This run uses the IHP SG13G2 PDK with a modified .lib file. The gates' delay, capacitance and power values were changed, so the results differ from those of the original IHP SG13G2. The other PDK files (.lef, .gds, wire RC) are unchanged.

File: src/rtl/dz_matrix_scan_if.sv
// Digit/colour request and matrix pin bundle for the dot-matrix scan controller.
interface dz_matrix_scan_if;
  logic [3:0] num;
  logic [1:0] color;
  logic       auto_color;
  logic       blink;
  logic [7:0] row;
  logic [7:0] colr;
  logic [7:0] colg;
  logic       frame_done;

  modport master (
    output num, color, auto_color, blink,
    input  row, colr, colg, frame_done
  );

  modport slave (
    input  num, color, auto_color, blink,
    output row, colr, colg, frame_done
  );
endinterface

File: src/rtl/dz_matrix_scan.sv
// 8x8 bicolour digit scan controller with frame-latched inputs and auto colour cycling.
// Optional blink logic is built only when DZ_BLINK_EN is defined.
module dz_matrix_scan #(
  parameter int unsigned SCAN_DIV       = 1000,
  parameter bit          ROW_ACTIVE_LOW = 1'b1,
  parameter int unsigned CYCLE_FRAMES   = 64,
  parameter int unsigned BLINK_FRAMES   = 32
) (
  input  logic            clk,
  input  logic            rst,
  dz_matrix_scan_if.slave bus
);

  localparam int unsigned DW = $clog2(SCAN_DIV);
  localparam int unsigned CW = (CYCLE_FRAMES > 1) ? $clog2(CYCLE_FRAMES) : 1;
  localparam logic [7:0]  RowIdle = ROW_ACTIVE_LOW ? 8'hFF : 8'h00;

  typedef enum logic [1:0] {PhRed = 2'b01, PhGreen = 2'b10, PhYellow = 2'b11} phase_e;

  function automatic logic [7:0] font_row(input logic [3:0] n, input logic [2:0] r);
    logic [63:0] g;
    case (n)
      4'd0:    g = 64'h003C_6666_6666_3C00;
      4'd1:    g = 64'h0018_3818_1818_3C00;
      4'd2:    g = 64'h003C_6606_1C30_7E00;
      4'd3:    g = 64'h003C_660C_0666_3C00;
      4'd4:    g = 64'h000C_1C2C_4C7E_0C0C;
      4'd5:    g = 64'h007E_607C_0606_663C;
      4'd6:    g = 64'h003C_607C_6666_3C00;
      4'd7:    g = 64'h007E_060C_1818_1800;
      4'd8:    g = 64'h003C_663C_6666_3C00;
      4'd9:    g = 64'h003C_6666_3E06_3C00;
      default: g = 64'h0;
    endcase
    // Row 0 lives in the top byte.
    return g[{~r, 3'b000} +: 8];
  endfunction

  logic [DW-1:0] div_q, div_d;
  logic [2:0]    row_idx_q, row_idx_d;
  logic [3:0]    num_q, num_d;
  logic [1:0]    color_q, color_d;
  logic          auto_q, auto_d;
  phase_e        phase_q, phase_d;
  logic [CW-1:0] cyc_cnt_q, cyc_cnt_d;
  logic [7:0]    row_q, row_d, colr_q, colr_d, colg_q, colg_d;
  logic          frame_done_q, frame_done_d;
  logic          tick, wrap, visible_d;
  logic [1:0]    eff_color;
  logic [7:0]    glyph;

  assign tick = (div_q == DW'(SCAN_DIV - 1));
  assign wrap = tick && (row_idx_q == 3'd7);

  always_ff @(posedge clk or negedge rst) begin
    if (!rst) begin
      div_q        <= '0;
      row_idx_q    <= 3'd7;
      num_q        <= 4'd15;
      color_q      <= 2'b00;
      auto_q       <= 1'b0;
      phase_q      <= PhRed;
      cyc_cnt_q    <= '0;
      row_q        <= RowIdle;
      colr_q       <= 8'h00;
      colg_q       <= 8'h00;
      frame_done_q <= 1'b0;
    end else begin
      div_q        <= div_d;
      row_idx_q    <= row_idx_d;
      num_q        <= num_d;
      color_q      <= color_d;
      auto_q       <= auto_d;
      phase_q      <= phase_d;
      cyc_cnt_q    <= cyc_cnt_d;
      row_q        <= row_d;
      colr_q       <= colr_d;
      colg_q       <= colg_d;
      frame_done_q <= frame_done_d;
    end
  end

  // Next-state: divider, row index, frame-boundary shadows and colour phase.
  always_comb begin
    div_d     = tick ? '0 : div_q + 1'b1;
    row_idx_d = tick ? row_idx_q + 3'd1 : row_idx_q;
    num_d     = wrap ? bus.num        : num_q;
    color_d   = wrap ? bus.color      : color_q;
    auto_d    = wrap ? bus.auto_color : auto_q;
    phase_d   = phase_q;
    cyc_cnt_d = cyc_cnt_q;
    if (wrap) begin
      if (!bus.auto_color) begin
        phase_d   = PhRed;
        cyc_cnt_d = '0;
      end else if (auto_q) begin
        // Only frames that ran with auto colour latched count toward a step.
        if (cyc_cnt_q == CW'(CYCLE_FRAMES - 1)) begin
          cyc_cnt_d = '0;
          unique case (phase_q)
            PhRed:   phase_d = PhGreen;
            PhGreen: phase_d = PhYellow;
            default: phase_d = PhRed;
          endcase
        end else begin
          cyc_cnt_d = cyc_cnt_q + 1'b1;
        end
      end
    end
  end

`ifdef DZ_BLINK_EN
  localparam int unsigned BW = (BLINK_FRAMES > 1) ? $clog2(BLINK_FRAMES) : 1;

  logic          blink_q, blink_d, hidden_q, hidden_d;
  logic [BW-1:0] blink_cnt_q, blink_cnt_d;

  always_ff @(posedge clk or negedge rst) begin
    if (!rst) begin
      blink_q     <= 1'b0;
      hidden_q    <= 1'b0;
      blink_cnt_q <= '0;
    end else begin
      blink_q     <= blink_d;
      hidden_q    <= hidden_d;
      blink_cnt_q <= blink_cnt_d;
    end
  end

  always_comb begin
    blink_d     = wrap ? bus.blink : blink_q;
    hidden_d    = hidden_q;
    blink_cnt_d = blink_cnt_q;
    if (wrap) begin
      if (!bus.blink) begin
        hidden_d    = 1'b0;
        blink_cnt_d = '0;
      end else if (blink_q) begin
        if (blink_cnt_q == BW'(BLINK_FRAMES - 1)) begin
          blink_cnt_d = '0;
          hidden_d    = ~hidden_q;
        end else begin
          blink_cnt_d = blink_cnt_q + 1'b1;
        end
      end
    end
  end

  assign visible_d = ~hidden_d;
`else
  logic unused_blink;
  assign unused_blink = ^{bus.blink, BLINK_FRAMES[0]};
  assign visible_d    = 1'b1;
`endif

  // Outputs load the incoming row's values on the tick edge, using post-boundary state.
  always_comb begin
    glyph        = font_row(num_d, row_idx_d);
    eff_color    = auto_d ? phase_d : color_d;
    row_d        = row_q;
    colr_d       = colr_q;
    colg_d       = colg_q;
    frame_done_d = wrap;
    if (tick) begin
      row_d  = ROW_ACTIVE_LOW ? ~(8'd1 << row_idx_d) : (8'd1 << row_idx_d);
      colr_d = (eff_color[0] && visible_d) ? glyph : 8'h00;
      colg_d = (eff_color[1] && visible_d) ? glyph : 8'h00;
    end
  end

  assign bus.row        = row_q;
  assign bus.colr       = colr_q;
  assign bus.colg       = colg_q;
  assign bus.frame_done = frame_done_q;

endmodule

File: src/flat_wrapper.sv
// flat-port wrapper written by rule: the top's interface ports become plain ports
module dz_matrix_scan_flat 
#(
  parameter int unsigned SCAN_DIV       = 1000,
  parameter bit          ROW_ACTIVE_LOW = 1'b1,
  parameter int unsigned CYCLE_FRAMES   = 64,
  parameter int unsigned BLINK_FRAMES   = 32
)
  (clk, rst, bus_num, bus_color, bus_auto_color, bus_blink, bus_row, bus_colr, bus_colg, bus_frame_done);
  dz_matrix_scan_if bus_i ();
  input  logic clk;
  input  logic rst;
  input wire logic [$bits(bus_i.num)-1:0] bus_num;
  input wire logic [$bits(bus_i.color)-1:0] bus_color;
  input wire logic [$bits(bus_i.auto_color)-1:0] bus_auto_color;
  input wire logic [$bits(bus_i.blink)-1:0] bus_blink;
  output wire logic [$bits(bus_i.row)-1:0] bus_row;
  output wire logic [$bits(bus_i.colr)-1:0] bus_colr;
  output wire logic [$bits(bus_i.colg)-1:0] bus_colg;
  output wire logic [$bits(bus_i.frame_done)-1:0] bus_frame_done;
  assign bus_i.num = bus_num;
  assign bus_i.color = bus_color;
  assign bus_i.auto_color = bus_auto_color;
  assign bus_i.blink = bus_blink;
  assign bus_row = bus_i.row;
  assign bus_colr = bus_i.colr;
  assign bus_colg = bus_i.colg;
  assign bus_frame_done = bus_i.frame_done;
  dz_matrix_scan #(.SCAN_DIV(SCAN_DIV), .ROW_ACTIVE_LOW(ROW_ACTIVE_LOW), .CYCLE_FRAMES(CYCLE_FRAMES), .BLINK_FRAMES(BLINK_FRAMES)) u_core (.clk(clk), .rst(rst), .bus(bus_i));
endmodule
File: config.mk
export PLATFORM = ihp-sg13g2
export DESIGN_NAME = dz_matrix_scan_flat
export DESIGN_NICKNAME = d
export VERILOG_FILES = /design/src/rtl/dz_matrix_scan_if.sv /design/src/rtl/dz_matrix_scan.sv /design/src/flat_wrapper.sv
export SDC_FILE = /design/constraint.sdc
export NUM_CORES = 1
export LEC_CHECK = 0
export ABC_AREA = 1
export BUFFER_PORTS_ARGS = -buffer_cell sg13g2_buf_2
export CAP_MARGIN = 40
export CORE_MARGIN = 22
export CORE_UTILIZATION = 59
export CTS_CLUSTER_DIAMETER = 200
export DETAILED_ROUTE_END_ITERATION = 16
export LIB_FILES = /design/modified/sg13g2_stdcell_typ_1p20V_25C.lib
export PLACE_DENSITY = 0.82
export SLEW_MARGIN = 20
export SYNTH_ARGS = -nofsm -noshare
export SYNTH_HDL_FRONTEND = slang
export SYNTH_SLANG_ARGS = --single-unit
File: constraint.sdc
create_clock -name clk -period 2.15 [get_ports clk]
set_clock_uncertainty 0.1 [all_clocks]
set_input_delay 0.43 -clock clk [delete_from_list [all_inputs] [get_ports clk]]
set_output_delay 0.43 -clock clk [all_outputs]
set_load 0.01 [all_outputs]
File: ihp-sg13g2_excerpts/config.mk
# Some lines of ihp-sg13g2/config.mk
# A value set with ?= is a default, which the design's own settings replace.
export DONT_USE_CELLS += \
sg13g2_lgcp_1 \
sg13g2_sighold \
sg13g2_slgcp_1 \
sg13g2_dfrbp_2
export CORE_MARGIN ?= 17.5
export PLACE_DENSITY ?= 0.65
export MIN_ROUTING_LAYER    ?= Metal2
export MAX_ROUTING_LAYER    ?= Metal5
File: ihp-sg13g2_excerpts/tech.lef
# Some lines of ihp-sg13g2/lef/sg13g2_tech.lef
LAYER Metal1
  TYPE ROUTING ;
  DIRECTION HORIZONTAL ;
  PITCH 0.42 ;
  WIDTH 0.16 ;
END Metal1
LAYER Metal2
  TYPE ROUTING ;
  DIRECTION VERTICAL ;
  PITCH 0.48 ;
  WIDTH 0.20 ;
END Metal2
LAYER Metal3
  TYPE ROUTING ;
  DIRECTION HORIZONTAL ;
  PITCH 0.42 ;
  WIDTH 0.20 ;
END Metal3
LAYER Metal4
  TYPE ROUTING ;
  DIRECTION VERTICAL ;
  PITCH 0.48 ;
  WIDTH 0.20 ;
END Metal4
LAYER Metal5
  TYPE ROUTING ;
  DIRECTION HORIZONTAL ;
  PITCH 0.42 ;
  WIDTH 0.20 ;
END Metal5
# Some lines of ihp-sg13g2/lef/sg13g2_stdcell.lef
SITE CoreSite
  CLASS CORE ;
  SIZE 0.48 BY 3.78 ;
END CoreSite
File: ihp-sg13g2_excerpts/setRC.tcl
# Some lines of ihp-sg13g2/setRC.tcl
# Resistance in kohm and capacitance in pF, per um of wire. Final timing uses extracted values instead.
set_layer_rc -layer Metal2 -resistance 2.53519E-03 -capacitance 1.69121E-04
set_layer_rc -layer Metal3 -resistance 1.54329E-03 -capacitance 1.82832E-04
set_layer_rc -layer Metal4 -resistance 6.31424E-04 -capacitance 1.66454E-04
set_layer_rc -layer Metal5 -resistance 6.84051E-04 -capacitance 8.57431E-05
set_wire_rc -signal -resistance 2.07259E-03 -capacitance 1.73072E-04
set_wire_rc -clock -resistance 2.48603E-03 -capacitance 1.44812E-04
File: ihp-sg13g2_excerpts/modified/cells.lib
/* Modified .lib (not the original IHP SG13G2 values) */
/* An excerpt, not the whole library; the values are the modified ones that the flow read. Cells:
   for some kinds of gate, the type with the most total area after synthesis of run 1. It also
   covers part of the worst setup path after layout of run 1. Some of that path's arcs have their
   delay table, with only the index points near the path's slews and loads. The other tables are
   samples, cut to their first index points. Other cells, attributes and tables are omitted. */
/* /design/modified/sg13g2_stdcell_typ_1p20V_25C.lib (modified) */
library (sg13g2_stdcell_typ_1p20V_25C) {
  delay_model : table_lookup;
  capacitive_load_unit (1,pf);
  leakage_power_unit : "1pW";
  time_unit : "1ns";
  voltage_unit : "1V";
  nom_voltage : 1.2;
  power_lut_template (POWER_7x7ds1) {
    variable_1 : input_transition_time;
    variable_2 : total_output_net_capacitance;
  }
  lu_table_template (TIMING_DELAY_7x7ds1) {
    variable_1 : input_net_transition;
    variable_2 : total_output_net_capacitance;
  }
  power_lut_template (passive_POWER_7x1ds1) {
    variable_1 : input_transition_time;
  }
  cell (sg13g2_a21oi_1) {
    area : 9.072;
    cell_leakage_power : 187.742;
    pin (Y) {
      direction : "output";
      function : "!((A1*A2)+B1)";
      timing () {
        related_pin : "A1";
        timing_sense : negative_unate;
        timing_type : combinational;
        cell_rise (TIMING_DELAY_7x7ds1) {
          index_1 ("0.0186, 0.0966");
          index_2 ("0.001, 0.0234, 0.039");
          values ( \
            "0.0351826, 0.134027, 0.201552", \
            "0.0544859, 0.158371, 0.226214" \
          );
        }
      }
      internal_power () {
        related_pin : "B1";
        rise_power (POWER_7x7ds1) {
          index_1 ("0.0186, 0.0966, 0.174");
          index_2 ("0.001, 0.0234, 0.039");
          values ( \
            "0.0020284, 0.00243311, 0.00239577", \
            "0.00197463, 0.00220801, 0.00225145", \
            "0.00211392, 0.00213877, 0.00219259" \
          );
        }
      }
    }
    pin (A1) {
      direction : "input";
      capacitance : 0.00280295;
    }
    pin (A2) {
      direction : "input";
      capacitance : 0.00283603;
    }
    pin (B1) {
      direction : "input";
      capacitance : 0.00267681;
    }
  }
  cell (sg13g2_and3_1) {
    area : 12.7008;
    cell_leakage_power : 117.33;
    pin (X) {
      direction : "output";
      function : "(A*B*C)";
    }
    pin (A) {
      direction : "input";
      capacitance : 0.00286536;
    }
    pin (B) {
      direction : "input";
      capacitance : 0.00284128;
    }
    pin (C) {
      direction : "input";
      capacitance : 0.0028504;
    }
  }
  cell (sg13g2_and3_2) {
    area : 12.7008;
    pin (X) {
      direction : "output";
      function : "(A*B*C)";
      timing () {
        related_pin : "B";
        timing_sense : positive_unate;
        timing_type : combinational;
        cell_rise (TIMING_DELAY_7x7ds1) {
          index_1 ("0.0186, 0.0966");
          index_2 ("0.001, 0.0468");
          values ( \
            "0.0871877, 0.151232", \
            "0.11058, 0.17491" \
          );
        }
      }
    }
    pin (A) {
      direction : "input";
      capacitance : 0.00288654;
    }
    pin (B) {
      direction : "input";
      capacitance : 0.00285207;
    }
    pin (C) {
      direction : "input";
      capacitance : 0.00285646;
    }
  }
  cell (sg13g2_buf_1) {
    area : 7.2576;
    cell_leakage_power : 110.317;
    pin (X) {
      direction : "output";
      function : "A";
      timing () {
        related_pin : "A";
        timing_sense : positive_unate;
        timing_type : combinational;
        cell_fall (TIMING_DELAY_7x7ds1) {
          index_1 ("0.0186, 0.0966, 0.174");
          index_2 ("0.001, 0.0234, 0.039, 0.0648");
          values ( \
            "0.0326729, 0.0668924, 0.0885199, 0.124104", \
            "0.0529984, 0.0881243, 0.109793, 0.145405", \
            "0.065361, 0.101348, 0.123084, 0.158791" \
          );
        }
      }
    }
    pin (A) {
      direction : "input";
      capacitance : 0.00196915;
    }
  }
  cell (sg13g2_dfrbpq_1) {
    area : 48.9888;
    cell_leakage_power : 821.931;
    pin (Q) {
      direction : "output";
      function : "IQ";
      timing () {
        related_pin : "CLK";
        timing_sense : non_unate;
        timing_type : rising_edge;
        cell_rise (TIMING_DELAY_7x7ds1) {
          index_1 ("0.0186, 0.0966, 0.174");
          index_2 ("0.001, 0.0234");
          values ( \
            "0.175069, 0.248143", \
            "0.217149, 0.290866", \
            "0.245898, 0.31948" \
          );
        }
      }
    }
    pin (CLK) {
      direction : "input";
      capacitance : 0.0025758;
      internal_power () {
        rise_power (passive_POWER_7x1ds1) {
          index_1 ("0.0186, 0.0966, 0.174");
          values ( \
            "0.00894791, 0.00863501, 0.00865639" \
          );
        }
      }
    }
    pin (D) {
      direction : "input";
      capacitance : 0.00132025;
    }
    pin (RESET_B) {
      direction : "input";
      capacitance : 0.00473059;
    }
    ff (IQ,IQN) {
      clear : "RESET_B'";
      clocked_on : "CLK";
      next_state : "D";
    }
  }
  cell (sg13g2_inv_1) {
    area : 5.4432;
    cell_leakage_power : 85.0543;
    pin (Y) {
      direction : "output";
      function : "!(A)";
      timing () {
        related_pin : "A";
        timing_sense : negative_unate;
        timing_type : combinational;
        cell_fall (TIMING_DELAY_7x7ds1) {
          index_1 ("0.0186, 0.0966, 0.174");
          index_2 ("0.001, 0.0234");
          values ( \
            "0.0119303, 0.0432889", \
            "0.0238105, 0.07071", \
            "0.0302441, 0.091137" \
          );
        }
      }
      internal_power () {
        related_pin : "A";
        rise_power (POWER_7x7ds1) {
          index_1 ("0.0186, 0.0966, 0.174");
          index_2 ("0.001, 0.0234, 0.039");
          values ( \
            "0.00144245, 0.0018549, 0.00184923", \
            "0.00144202, 0.00162531, 0.00169813", \
            "0.00161633, 0.00157239, 0.00161639" \
          );
        }
      }
    }
    pin (A) {
      direction : "input";
      capacitance : 0.00240866;
    }
  }
  cell (sg13g2_mux2_1) {
    area : 18.144;
    cell_leakage_power : 330.094;
    pin (X) {
      direction : "output";
      function : "(!S*A0)+(S*A1)";
      timing () {
        related_pin : "A0";
        timing_sense : positive_unate;
        timing_type : combinational;
        cell_rise (TIMING_DELAY_7x7ds1) {
          index_1 ("0.0186, 0.0966");
          index_2 ("0.001, 0.0234");
          values ( \
            "0.0785401, 0.148746", \
            "0.113845, 0.184382" \
          );
        }
      }
    }
    pin (A0) {
      direction : "input";
      capacitance : 0.0030308;
    }
    pin (A1) {
      direction : "input";
      capacitance : 0.00314422;
    }
    pin (S) {
      direction : "input";
      capacitance : 0.00550484;
    }
  }
  cell (sg13g2_nand2_1) {
    area : 7.2576;
    cell_leakage_power : 109.682;
    pin (Y) {
      direction : "output";
      function : "!(A*B)";
    }
    pin (A) {
      direction : "input";
      capacitance : 0.00334768;
    }
    pin (B) {
      direction : "input";
      capacitance : 0.00345462;
    }
  }
  cell (sg13g2_nand2_2) {
    area : 10.8864;
    pin (Y) {
      direction : "output";
      function : "!(A*B)";
      timing () {
        related_pin : "B";
        timing_sense : negative_unate;
        timing_type : combinational;
        cell_fall (TIMING_DELAY_7x7ds1) {
          index_1 ("0.0186, 0.0966");
          index_2 ("0.001, 0.0468, 0.078");
          values ( \
            "0.0372292, 0.147835, 0.221641", \
            "0.0636646, 0.18887, 0.263471" \
          );
        }
      }
    }
    pin (A) {
      direction : "input";
      capacitance : 0.00648628;
    }
    pin (B) {
      direction : "input";
      capacitance : 0.00662723;
    }
  }
  cell (sg13g2_nor2_1) {
    area : 7.2576;
    cell_leakage_power : 130.19;
    pin (Y) {
      direction : "output";
      function : "!(A+B)";
    }
    pin (A) {
      direction : "input";
      capacitance : 0.00361841;
    }
    pin (B) {
      direction : "input";
      capacitance : 0.00347368;
    }
  }
  cell (sg13g2_nor2b_2) {
    area : 12.7008;
    pin (Y) {
      direction : "output";
      function : "!(A+!B_N)";
      timing () {
        related_pin : "A";
        timing_sense : negative_unate;
        timing_type : combinational;
        cell_rise (TIMING_DELAY_7x7ds1) {
          index_1 ("0.0186, 0.0966");
          index_2 ("0.001, 0.0468");
          values ( \
            "0.0288786, 0.156903", \
            "0.048227, 0.190108" \
          );
        }
      }
    }
    pin (A) {
      direction : "input";
      capacitance : 0.00674926;
    }
    pin (B_N) {
      direction : "input";
      capacitance : 0.00318976;
    }
  }
  cell (sg13g2_o21ai_1) {
    area : 9.072;
    cell_leakage_power : 96.2464;
    pin (Y) {
      direction : "output";
      function : "!((A1+A2)*B1)";
      timing () {
        related_pin : "A1";
        timing_sense : negative_unate;
        timing_type : combinational;
        cell_rise (TIMING_DELAY_7x7ds1) {
          index_1 ("0.0186, 0.0966, 0.174");
          index_2 ("0.001, 0.0234");
          values ( \
            "0.0487943, 0.163248", \
            "0.0696043, 0.186903", \
            "0.0831353, 0.207148" \
          );
        }
      }
    }
    pin (A1) {
      direction : "input";
      capacitance : 0.00421444;
    }
    pin (A2) {
      direction : "input";
      capacitance : 0.00417575;
    }
    pin (B1) {
      direction : "input";
      capacitance : 0.00401204;
    }
  }
  cell (sg13g2_tielo) {
    area : 7.2576;
    cell_leakage_power : 50.9062;
    pin (L_LO) {
      direction : "output";
      function : "0";
    }
  }
  cell (sg13g2_xnor2_1) {
    area : 14.5152;
    cell_leakage_power : 286.307;
    pin (Y) {
      direction : "output";
      function : "!(A^B)";
      timing () {
        related_pin : "A";
        timing_sense : non_unate;
        timing_type : combinational;
        cell_rise (TIMING_DELAY_7x7ds1) {
          index_1 ("0.0186, 0.0966, 0.174");
          index_2 ("0.001, 0.0234");
          values ( \
            "0.0359014, 0.123034", \
            "0.0540789, 0.144265", \
            "0.0653712, 0.162602" \
          );
        }
      }
    }
    pin (A) {
      direction : "input";
      capacitance : 0.00505961;
    }
    pin (B) {
      direction : "input";
      capacitance : 0.00457948;
    }
  }
}
The following results are with the modified .lib, not the original.
# Use of the excerpt's cells after synthesis of run 1
# synth_cell_usage
cell,count,area_um2
dfrbpq_1,49,2400.5
inv_1,88,479.0
a21oi_1,48,435.5
nor2_1,48,348.4
nand2_1,22,159.7
o21ai_1,16,145.2
and3_1,7,88.9
xnor2_1,6,87.1
nand2_2,7,76.2
buf_1,7,50.8
nor2b_2,3,38.1
mux2_1,2,36.3
and3_2,1,12.7
tielo,1,7.3
types not in the excerpt (17),79,883.3
all cells,384,5248.7

# Cell delays on the worst setup path of the routed design of run 1
# Loads are pin plus wire capacitance. Wire resistance can move a delay away from a plain table lookup.
# layout_launch
kind,register to register
launch_clock_arrival_ns,0.1280
# layout_path_arcs
cell,arc,edge_in_out,input_wire_delay_ns,input_transition_ns,fanout,output_load_pF,arc_delay_ns,out_arrival_ns
dfrbpq_1,CLK -> Q,rise -> rise,0.0000,0.0266,3,0.0174,0.2330,0.3610
nand2_2,B -> Y,rise -> fall,0.0001,0.0880,2,0.0130,0.0930,0.4542
nor2b_2,A -> Y,fall -> rise,0.0001,0.0637,4,0.0197,0.0953,0.5496
and3_2,B -> X,rise -> rise,0.0002,0.0948,4,0.0206,0.1373,0.6871
and3_1,A -> X,rise -> rise,0.0005,0.0476,8,0.0362,0.1537,0.8413
and2_1,A -> X,rise -> rise,0.0002,0.1126,8,0.0550,0.1876,1.0291
a21oi_2,A1 -> Y,rise -> fall,0.0005,0.1647,5,0.0239,0.1073,1.1369
buf_1,A -> X,fall -> fall,0.0002,0.0797,7,0.0335,0.0973,1.2344
inv_1,A -> Y,fall -> rise,0.0004,0.0678,4,0.0185,0.0564,1.2913
and3_1,A -> X,rise -> rise,0.0001,0.0536,2,0.0116,0.1008,1.3921
inv_1,A -> Y,rise -> fall,0.0002,0.0472,2,0.0136,0.0371,1.4295
a21oi_2,A2 -> Y,fall -> rise,0.0002,0.0315,2,0.0150,0.0727,1.5023
nor2b_2,A -> Y,rise -> fall,0.0001,0.0668,2,0.0081,0.0406,1.5431
o21ai_1,A1 -> Y,fall -> rise,0.0001,0.0287,1,0.0073,0.0838,1.6269
a21oi_1,A1 -> Y,rise -> fall,0.0001,0.0768,2,0.0085,0.0720,1.6991
a21oi_1,A1 -> Y,fall -> rise,0.0001,0.0555,1,0.0041,0.0583,1.7575
inv_1,A -> Y,rise -> fall,0.0000,0.0476,1,0.0018,0.0177,1.7752
# layout_path_end
arrival_ns,1.7752
required_ns,2.0649
slack_ns,0.2896

The following results are with the modified .lib, not the original.
==> flow_summary.yaml, run 1 <==
timing:
  setup_viol: 0
  fmax_mhz: 538
  slew_headroom_pct: 90.6
  tightest_slew_ns: 0.234
  hold_viol: 0
  finalCritPeriodShare_pct: 86.5
  drv_fanout: 0
  rsz0062_at_grt: "false"
  setup_tns_ns: 0
  fin_crit_ns: 1.86
  slew_violations: 0
critical_path:
  startpoint_type: "register"
  r2r_cells: 16
  r2r_slack_ns: 0.29
  cp_data_required_time_ns: 2.06
  path_max_fanout: 8
  end_kind: "register"
  arrival_ns: 1.78
  path_class: "register to register"
global_route:
  grt_max_degree: 9
  overflow: 0
  grt_pass1_vias: 2488
  grtUsageTotal_pct: 6.50
  grt_pass1_wl_mm: 14.3
  antenna_found_initial: 0
die:
  core_area_um2: 8530
  start_util_pct: 61.5
  die_h_um: 138
  taps: 0
  ioPinCount: 35
  fp.dieArea_um2: 19100
  std_cell_rows: 24
  die_w_um: 138
synth:
  ys_seq_elements: 49
  syn_inst: 384
  ys_warn_count: 1
  yosys-top-cells-area: "dfrbpq_1, inv_1, a21oi_1, nor2_1, a21oi_2"
  synth_area_um2: 5250
  synth_most_common_cell: "inv_1"
  ys_seq_area_share_pct: 45.7
  yosysUniqueCellTypes: 31
  synth.top_cell.area_share_pct: 45.7
  ys_top_cells_by_count: "inv_1, dfrbpq_1, a21oi_1, nor2_1, nand2_1"
  yosys.area.top_type: "dfrbpq_1"
  syn_avg_cell_area_um2: 13.7
  synth-main-ff-cell: "dfrbpq_1"
placed_design:
  placed_cells: 421
  dpl-instance-area_um2: 5520
  place.gp.congestion: 0.509
  place_hpwl_mm: 7.27
  io_buffers: 29
power_and_ir_drop:
  p_sw_share_pct: 16.5
  combPwrFrac_pct: 2.5
  total_power_uw: 1300
  p_leak_uw: 0.216
  cellPowerDensity_nw_per_um2: 229
  clkPwrFrac_pct: 21.7
  p_switching_uw: 215
  max-vdd-ir-drop_uv: 2110
  seqPwrFrac_pct: 75.7
  p_int_uw: 1090
cts:
  clk_latency_ns: 0.13
  cts_tree: "built"
  cts_buffers: 9
  cts.path.max_buffers: 2
  cts_setup_buffers: 0
  clockRootBuffer: "buf_4"
  h-tree-depth: 3
  cts_resized: 0
  cts_sinks: 49
  clkTransAtPathRegs_ns: 0.03
  holdBufCountCts: 0
layout:
  diodes: 0
  area.growth.synth_to_final_pct: 8.40
  design_area_um2: 5690
  final_core_util_pct: 66.7
  final_nets: 442
  drive_above_1_share_pct: 16.7
  stdcell_count: 437
status:
  status: "complete, no violations"
routing:
  drt_iter0_drc: 185
  drt-pass1-iter-count: 4
  drc: 0
  postRouteAntennaNets: 0
  routedWlPerCell_um: 20.5
  vias: 2501
  routed_wl_mm: 8.94
  via_per_inst: 5.72
min_path:
  min_path_type: "register to register"
  whs_path_depth: 1
job:
  maxCapViolations: 0
[metal layers]
layer | part of all wire, % | up-vias | wire length, um | global-route usage (%)
Metal2 | 51 | 1100 | 4570 | 16.8
Metal3 | 44 | 69 | 3960 | 10.0
Metal4 | 4.5 | 2 | 405 | 0
Metal5 | 0.15 | - | 13 | 0
Metal1 | - | 1330 | - | -
[flip-flops by register name (all words and copies together) (netlist names)]
signal and flops:
u_core.row_idx_q 3, u_core.bus.colr 6, u_core.div_q 10, u_core.num_q 4, u_core.bus.frame_done 1, u_core.bus.row 8
u_core.auto_q 1, u_core.color_q 2, u_core.cyc_cnt_q 6, u_core.bus.colg 6, u_core.phase_q 2
[cell families (layout without fill, tap and decap cells)]
kind of cell    after synthesis  after routing  synth area share (%)
other cells                   1              4                 0.138
mux                           2              2                 0.691
compound gates               89             89                  17.3
flops                        49             49                  45.7
xor+xnor                      7              7                  1.94
simple gates                133            133                  22.1
buf+inv                     103            153                  12.1
[path summary, 6_finish.rpt]
path,end,startpoint
max in group asynchronous,u_core.color_q[0],rst
hold / removal,u_core.div_q[2],u_core.div_q[2]
setup / recovery,u_core.bus.colr[1],u_core.div_q[0]
hold reg to reg,u_core.div_q[2],u_core.div_q[2]
min in group asynchronous,u_core.bus.colg[3],rst
setup reg to reg,u_core.bus.colr[1],u_core.div_q[0]
[metrics by stage]
step | hold WS (ns) | worst slack [ns]
global placement | 0.171 | 0.332
finish | 0.181 | 0.290
floorplan | 0.162 | 0.649
detailed placement | 0.175 | 0.296
CTS | 0.185 | 0.283
global route | 0.193 | 0.137
[layout make-up]
class	instances	area (um2)
Clock buffer	9	131
Multi-Input combinational cell	231	2200
Inverter	91	501
Fill cell	442	2840
Sequential cell	49	2400
Clock inverter	7	38.1
Timing Repair Buffer	46	386
Tie cell	4	29.0
[power by group through the flow]
stage	sequential (uW)	combinational, uW	clock [uW]
6_report	987	32.9	283
5_1_grt	986	37.4	318
3_3_place_gp	994	32.0	0
2_1_floorplan	995	11.2	0
4_1_cts	987	33.4	290
3_5_place_dp	994	33.2	0
[worst max-delay path, cell delays in order, from the launching register on]
cell and delay (ns):
dfrbpq_1 0.23, nand2_2 0.09, nor2b_2 0.10, and3_2 0.14, and3_1 0.15, and2_1 0.19
a21oi_2 0.11, buf_1 0.10, inv_1 0.06, and3_1 0.10, inv_1 0.04, a21oi_2 0.07
nor2b_2 0.04, o21ai_1 0.08, a21oi_1 0.07, a21oi_1 0.06, inv_1 0.02
[cells in the final DEF (no fill, tap or decap), types with 14 or more instances in the layout]
master,count
inv_1,95
dfrbpq_1,49
nor2_1,48
a21oi_1,48
buf_2,29
nand2_1,22
nor2b_1,18
buf_1,17
o21ai_1,16
a21oi_2,14
(Power assumes the default switching activity.)
==> run 2: changes to the inputs <==
==> constraint.sdc (replaced) <==
create_clock -name clk -period 1.9 [get_ports clk]
set_clock_uncertainty 0.1 [all_clocks]
set_input_delay 0.38 -clock clk [delete_from_list [all_inputs] [get_ports clk]]
set_output_delay 0.38 -clock clk [all_outputs]
set_load 0.01 [all_outputs]
The following results are with the modified .lib, not the original.
==> run 2 against run 1 <==
  * Largest power group unchanged
  * Via count is 1.1% higher
  * Wire length rose by 0.37%
  * Sequential share of layout area down 0.93 points
  * Clock power rose by 14%
  * Non-clock buffer count is 14 higher
  * Critical endpoint is now u_core.bus.colg[5]
  * Critical path depth shrank 1
  * Utilization grew 1.5 points
  * Highest routed layer is now Metal4
  * Design area grew 2.3%
  * Sequential cell count unchanged
  * Critical path type unchanged
  * Register-to-register slack got worse by 0.15 ns
==> flow_summary.yaml, run 2 (synthesized netlist as in run 1, its figures left out) <==
die:
  start_util_pct: 61.5
  fp.dieArea_um2: 19100
  taps: 0
  core_area_um2: 8530
  ioPinCount: 35
  die_w_um: 138
  std_cell_rows: 24
  die_h_um: 138
timing:
  finalCritPeriodShare_pct: 92.7
  slew_headroom_pct: 90.9
  setup_viol: 0
  drv_fanout: 0
  setup_tns_ns: 0
  hold_viol: 0
  slew_violations: 0
  fmax_mhz: 568
  tightest_slew_ns: 0.228
  rsz0062_at_grt: "false"
  fin_crit_ns: 1.76
cts:
  h-tree-depth: 3
  cts_buffers: 9
  clk_latency_ns: 0.13
  holdBufCountCts: 0
  clockRootBuffer: "buf_4"
  cts.path.max_buffers: 2
  clkTransAtPathRegs_ns: 0.03
  cts_sinks: 49
  cts_tree: "built"
placed_design:
  place_hpwl_mm: 7.23
  place.gp.congestion: 0.507
  io_buffers: 29
  placed_cells: 428
critical_path:
  path_class: "register to register"
  r2r_end: "u_core.bus.colg[5]"
  r2r_cells: 15
  path_max_fanout: 6
  arrival_ns: 1.67
  r2r_slack_ns: 0.14
  cp_data_required_time_ns: 1.81
  end_kind: "register"
  startpoint_type: "register"
  timing.rr.start: "u_core.div_q[6]"
power_and_ir_drop:
  total_power_uw: 1480
  max-vdd-ir-drop_uv: 3100
  cellPowerDensity_nw_per_um2: 254
  p_leak_uw: 0.209
routing:
  routed_wl_mm: 8.97
  postRouteAntennaNets: 0
  via_per_inst: 5.61
  drt-pass1-iter-count: 4
  routedWlPerCell_um: 19.9
  drt_iter0_drc: 130
  drc: 0
  vias: 2529
min_path:
  worstHoldEndpoint: "u_core.div_q[2]"
  hp-start: "u_core.div_q[2]"
  whs_path_depth: 1
  min_path_type: "register to register"
layout:
  largest_register_ffs: 10
  stdcell_count: 451
  num-fill-cells: 440
  final_nets: 456
  area.growth.synth_to_final_pct: 10.9
  layout_common_cells: "inv_1, dfrbpq_1, nor2_1, a21oi_1"
  final_common_cell: "inv_1"
  drive_above_1_share_pct: 17.7
  registers.top_by_ff_count: "u_core.div_q"
  diodes: 0
global_route:
  grt_pass1_vias: 2488
  overflow: 0
  grt_pass1_wl_mm: 14.5
  grt_max_degree: 9
  grtUsageTotal_pct: 6.56
  antenna_found_initial: 0
status:
  status: "complete, no violations"
job:
  maxCapViolations: 0
==> run 2: cell count changes in the layout (fill, tap and decap cells not counted), sizes merged <==
cell,before,now
buf,55,69
==> run 2: critical path, cell delays in order (launching register included) <==
cell and delay [ns]:
dfrbpq_1 0.24, nand2_2 0.09, nor2_1 0.08, and3_2 0.12, and3_1 0.12, buf_1 0.08
a21oi_2 0.05, a21oi_2 0.13, nand2_2 0.13, nor2_2 0.12, nand2_2 0.10, a21oi_2 0.05
nor2b_2 0.10, a21oi_2 0.03, a21oi_1 0.06, inv_1 0.02
==> run 2: area by class of cell <==
cell class / instances / area [um2] / share of cell area [%]
tie cells: 4 / 29.0 / 0.499
clock inverters: 7 / 38.1 / 0.655
repair buffers: 60 / 490 / 8.42
multi-input cells: 231 / 2230 / 38.3
clock buffers: 9 / 131 / 2.25
flip-flops and latches: 49 / 2400 / 41.3
inverters: 91 / 501 / 8.61
==> run 2: per-layer routing <==
metal,wire length [um],share of wire [%],vias up,global-route usage (%)
Metal1,-,-,1361,-
Metal2,4600,51,1109,16.7
Metal3,4060,45,59,10.4
Metal4,313,3.5,0,0
Metal5,0,0,-,0
==> run 2: per-stage QoR <==
| stage | util [%] | hold slack (ns) | worst slack, ns | cell area (um2) |
|---|---|---|---|---|
| final | 68.2 | 0.185 | 0.139 | 5820 |
| after detailed placement | 65.3 | 0.181 | 0.0612 | 5570 |
| after global routing | 68.2 | 0.200 | 0.00442 | 5820 |
| after floorplan | - | 0.162 | 0.399 | 5270 |
| after CTS | 67.3 | 0.190 | 0.0525 | 5740 |
| after global placement | 65.3 | 0.171 | 0.114 | 5570 |
==> run 2: how the worst max path moves through the flow <==
stage / startpoint / end / slack (ns)
finish: u_core.div_q[6] / u_core.bus.colg[5] / 0.14
detailed placement: u_core.div_q[0] / u_core.bus.colr[3] / 0.06
floorplan: u_core.div_q[0] / u_core.bus.colr[4] / 0.40
global placement: u_core.div_q[0] / u_core.bus.colr[1] / 0.11
CTS: u_core.div_q[0] / u_core.bus.colr[3] / 0.05
global route: u_core.div_q[6] / u_core.bus.colg[5] / 0.004
==> run 2: power by group <==
part	switching, uW	internal [uW]
combinational	27.7	10.2
clock	216	107
sequential	2.49	1110
==> run 2: repair_timing <==
action,4_1_cts,5_1_grt
setup endpoints to repair,0,12
gates resized for setup,0,6
setup buffers,0,7
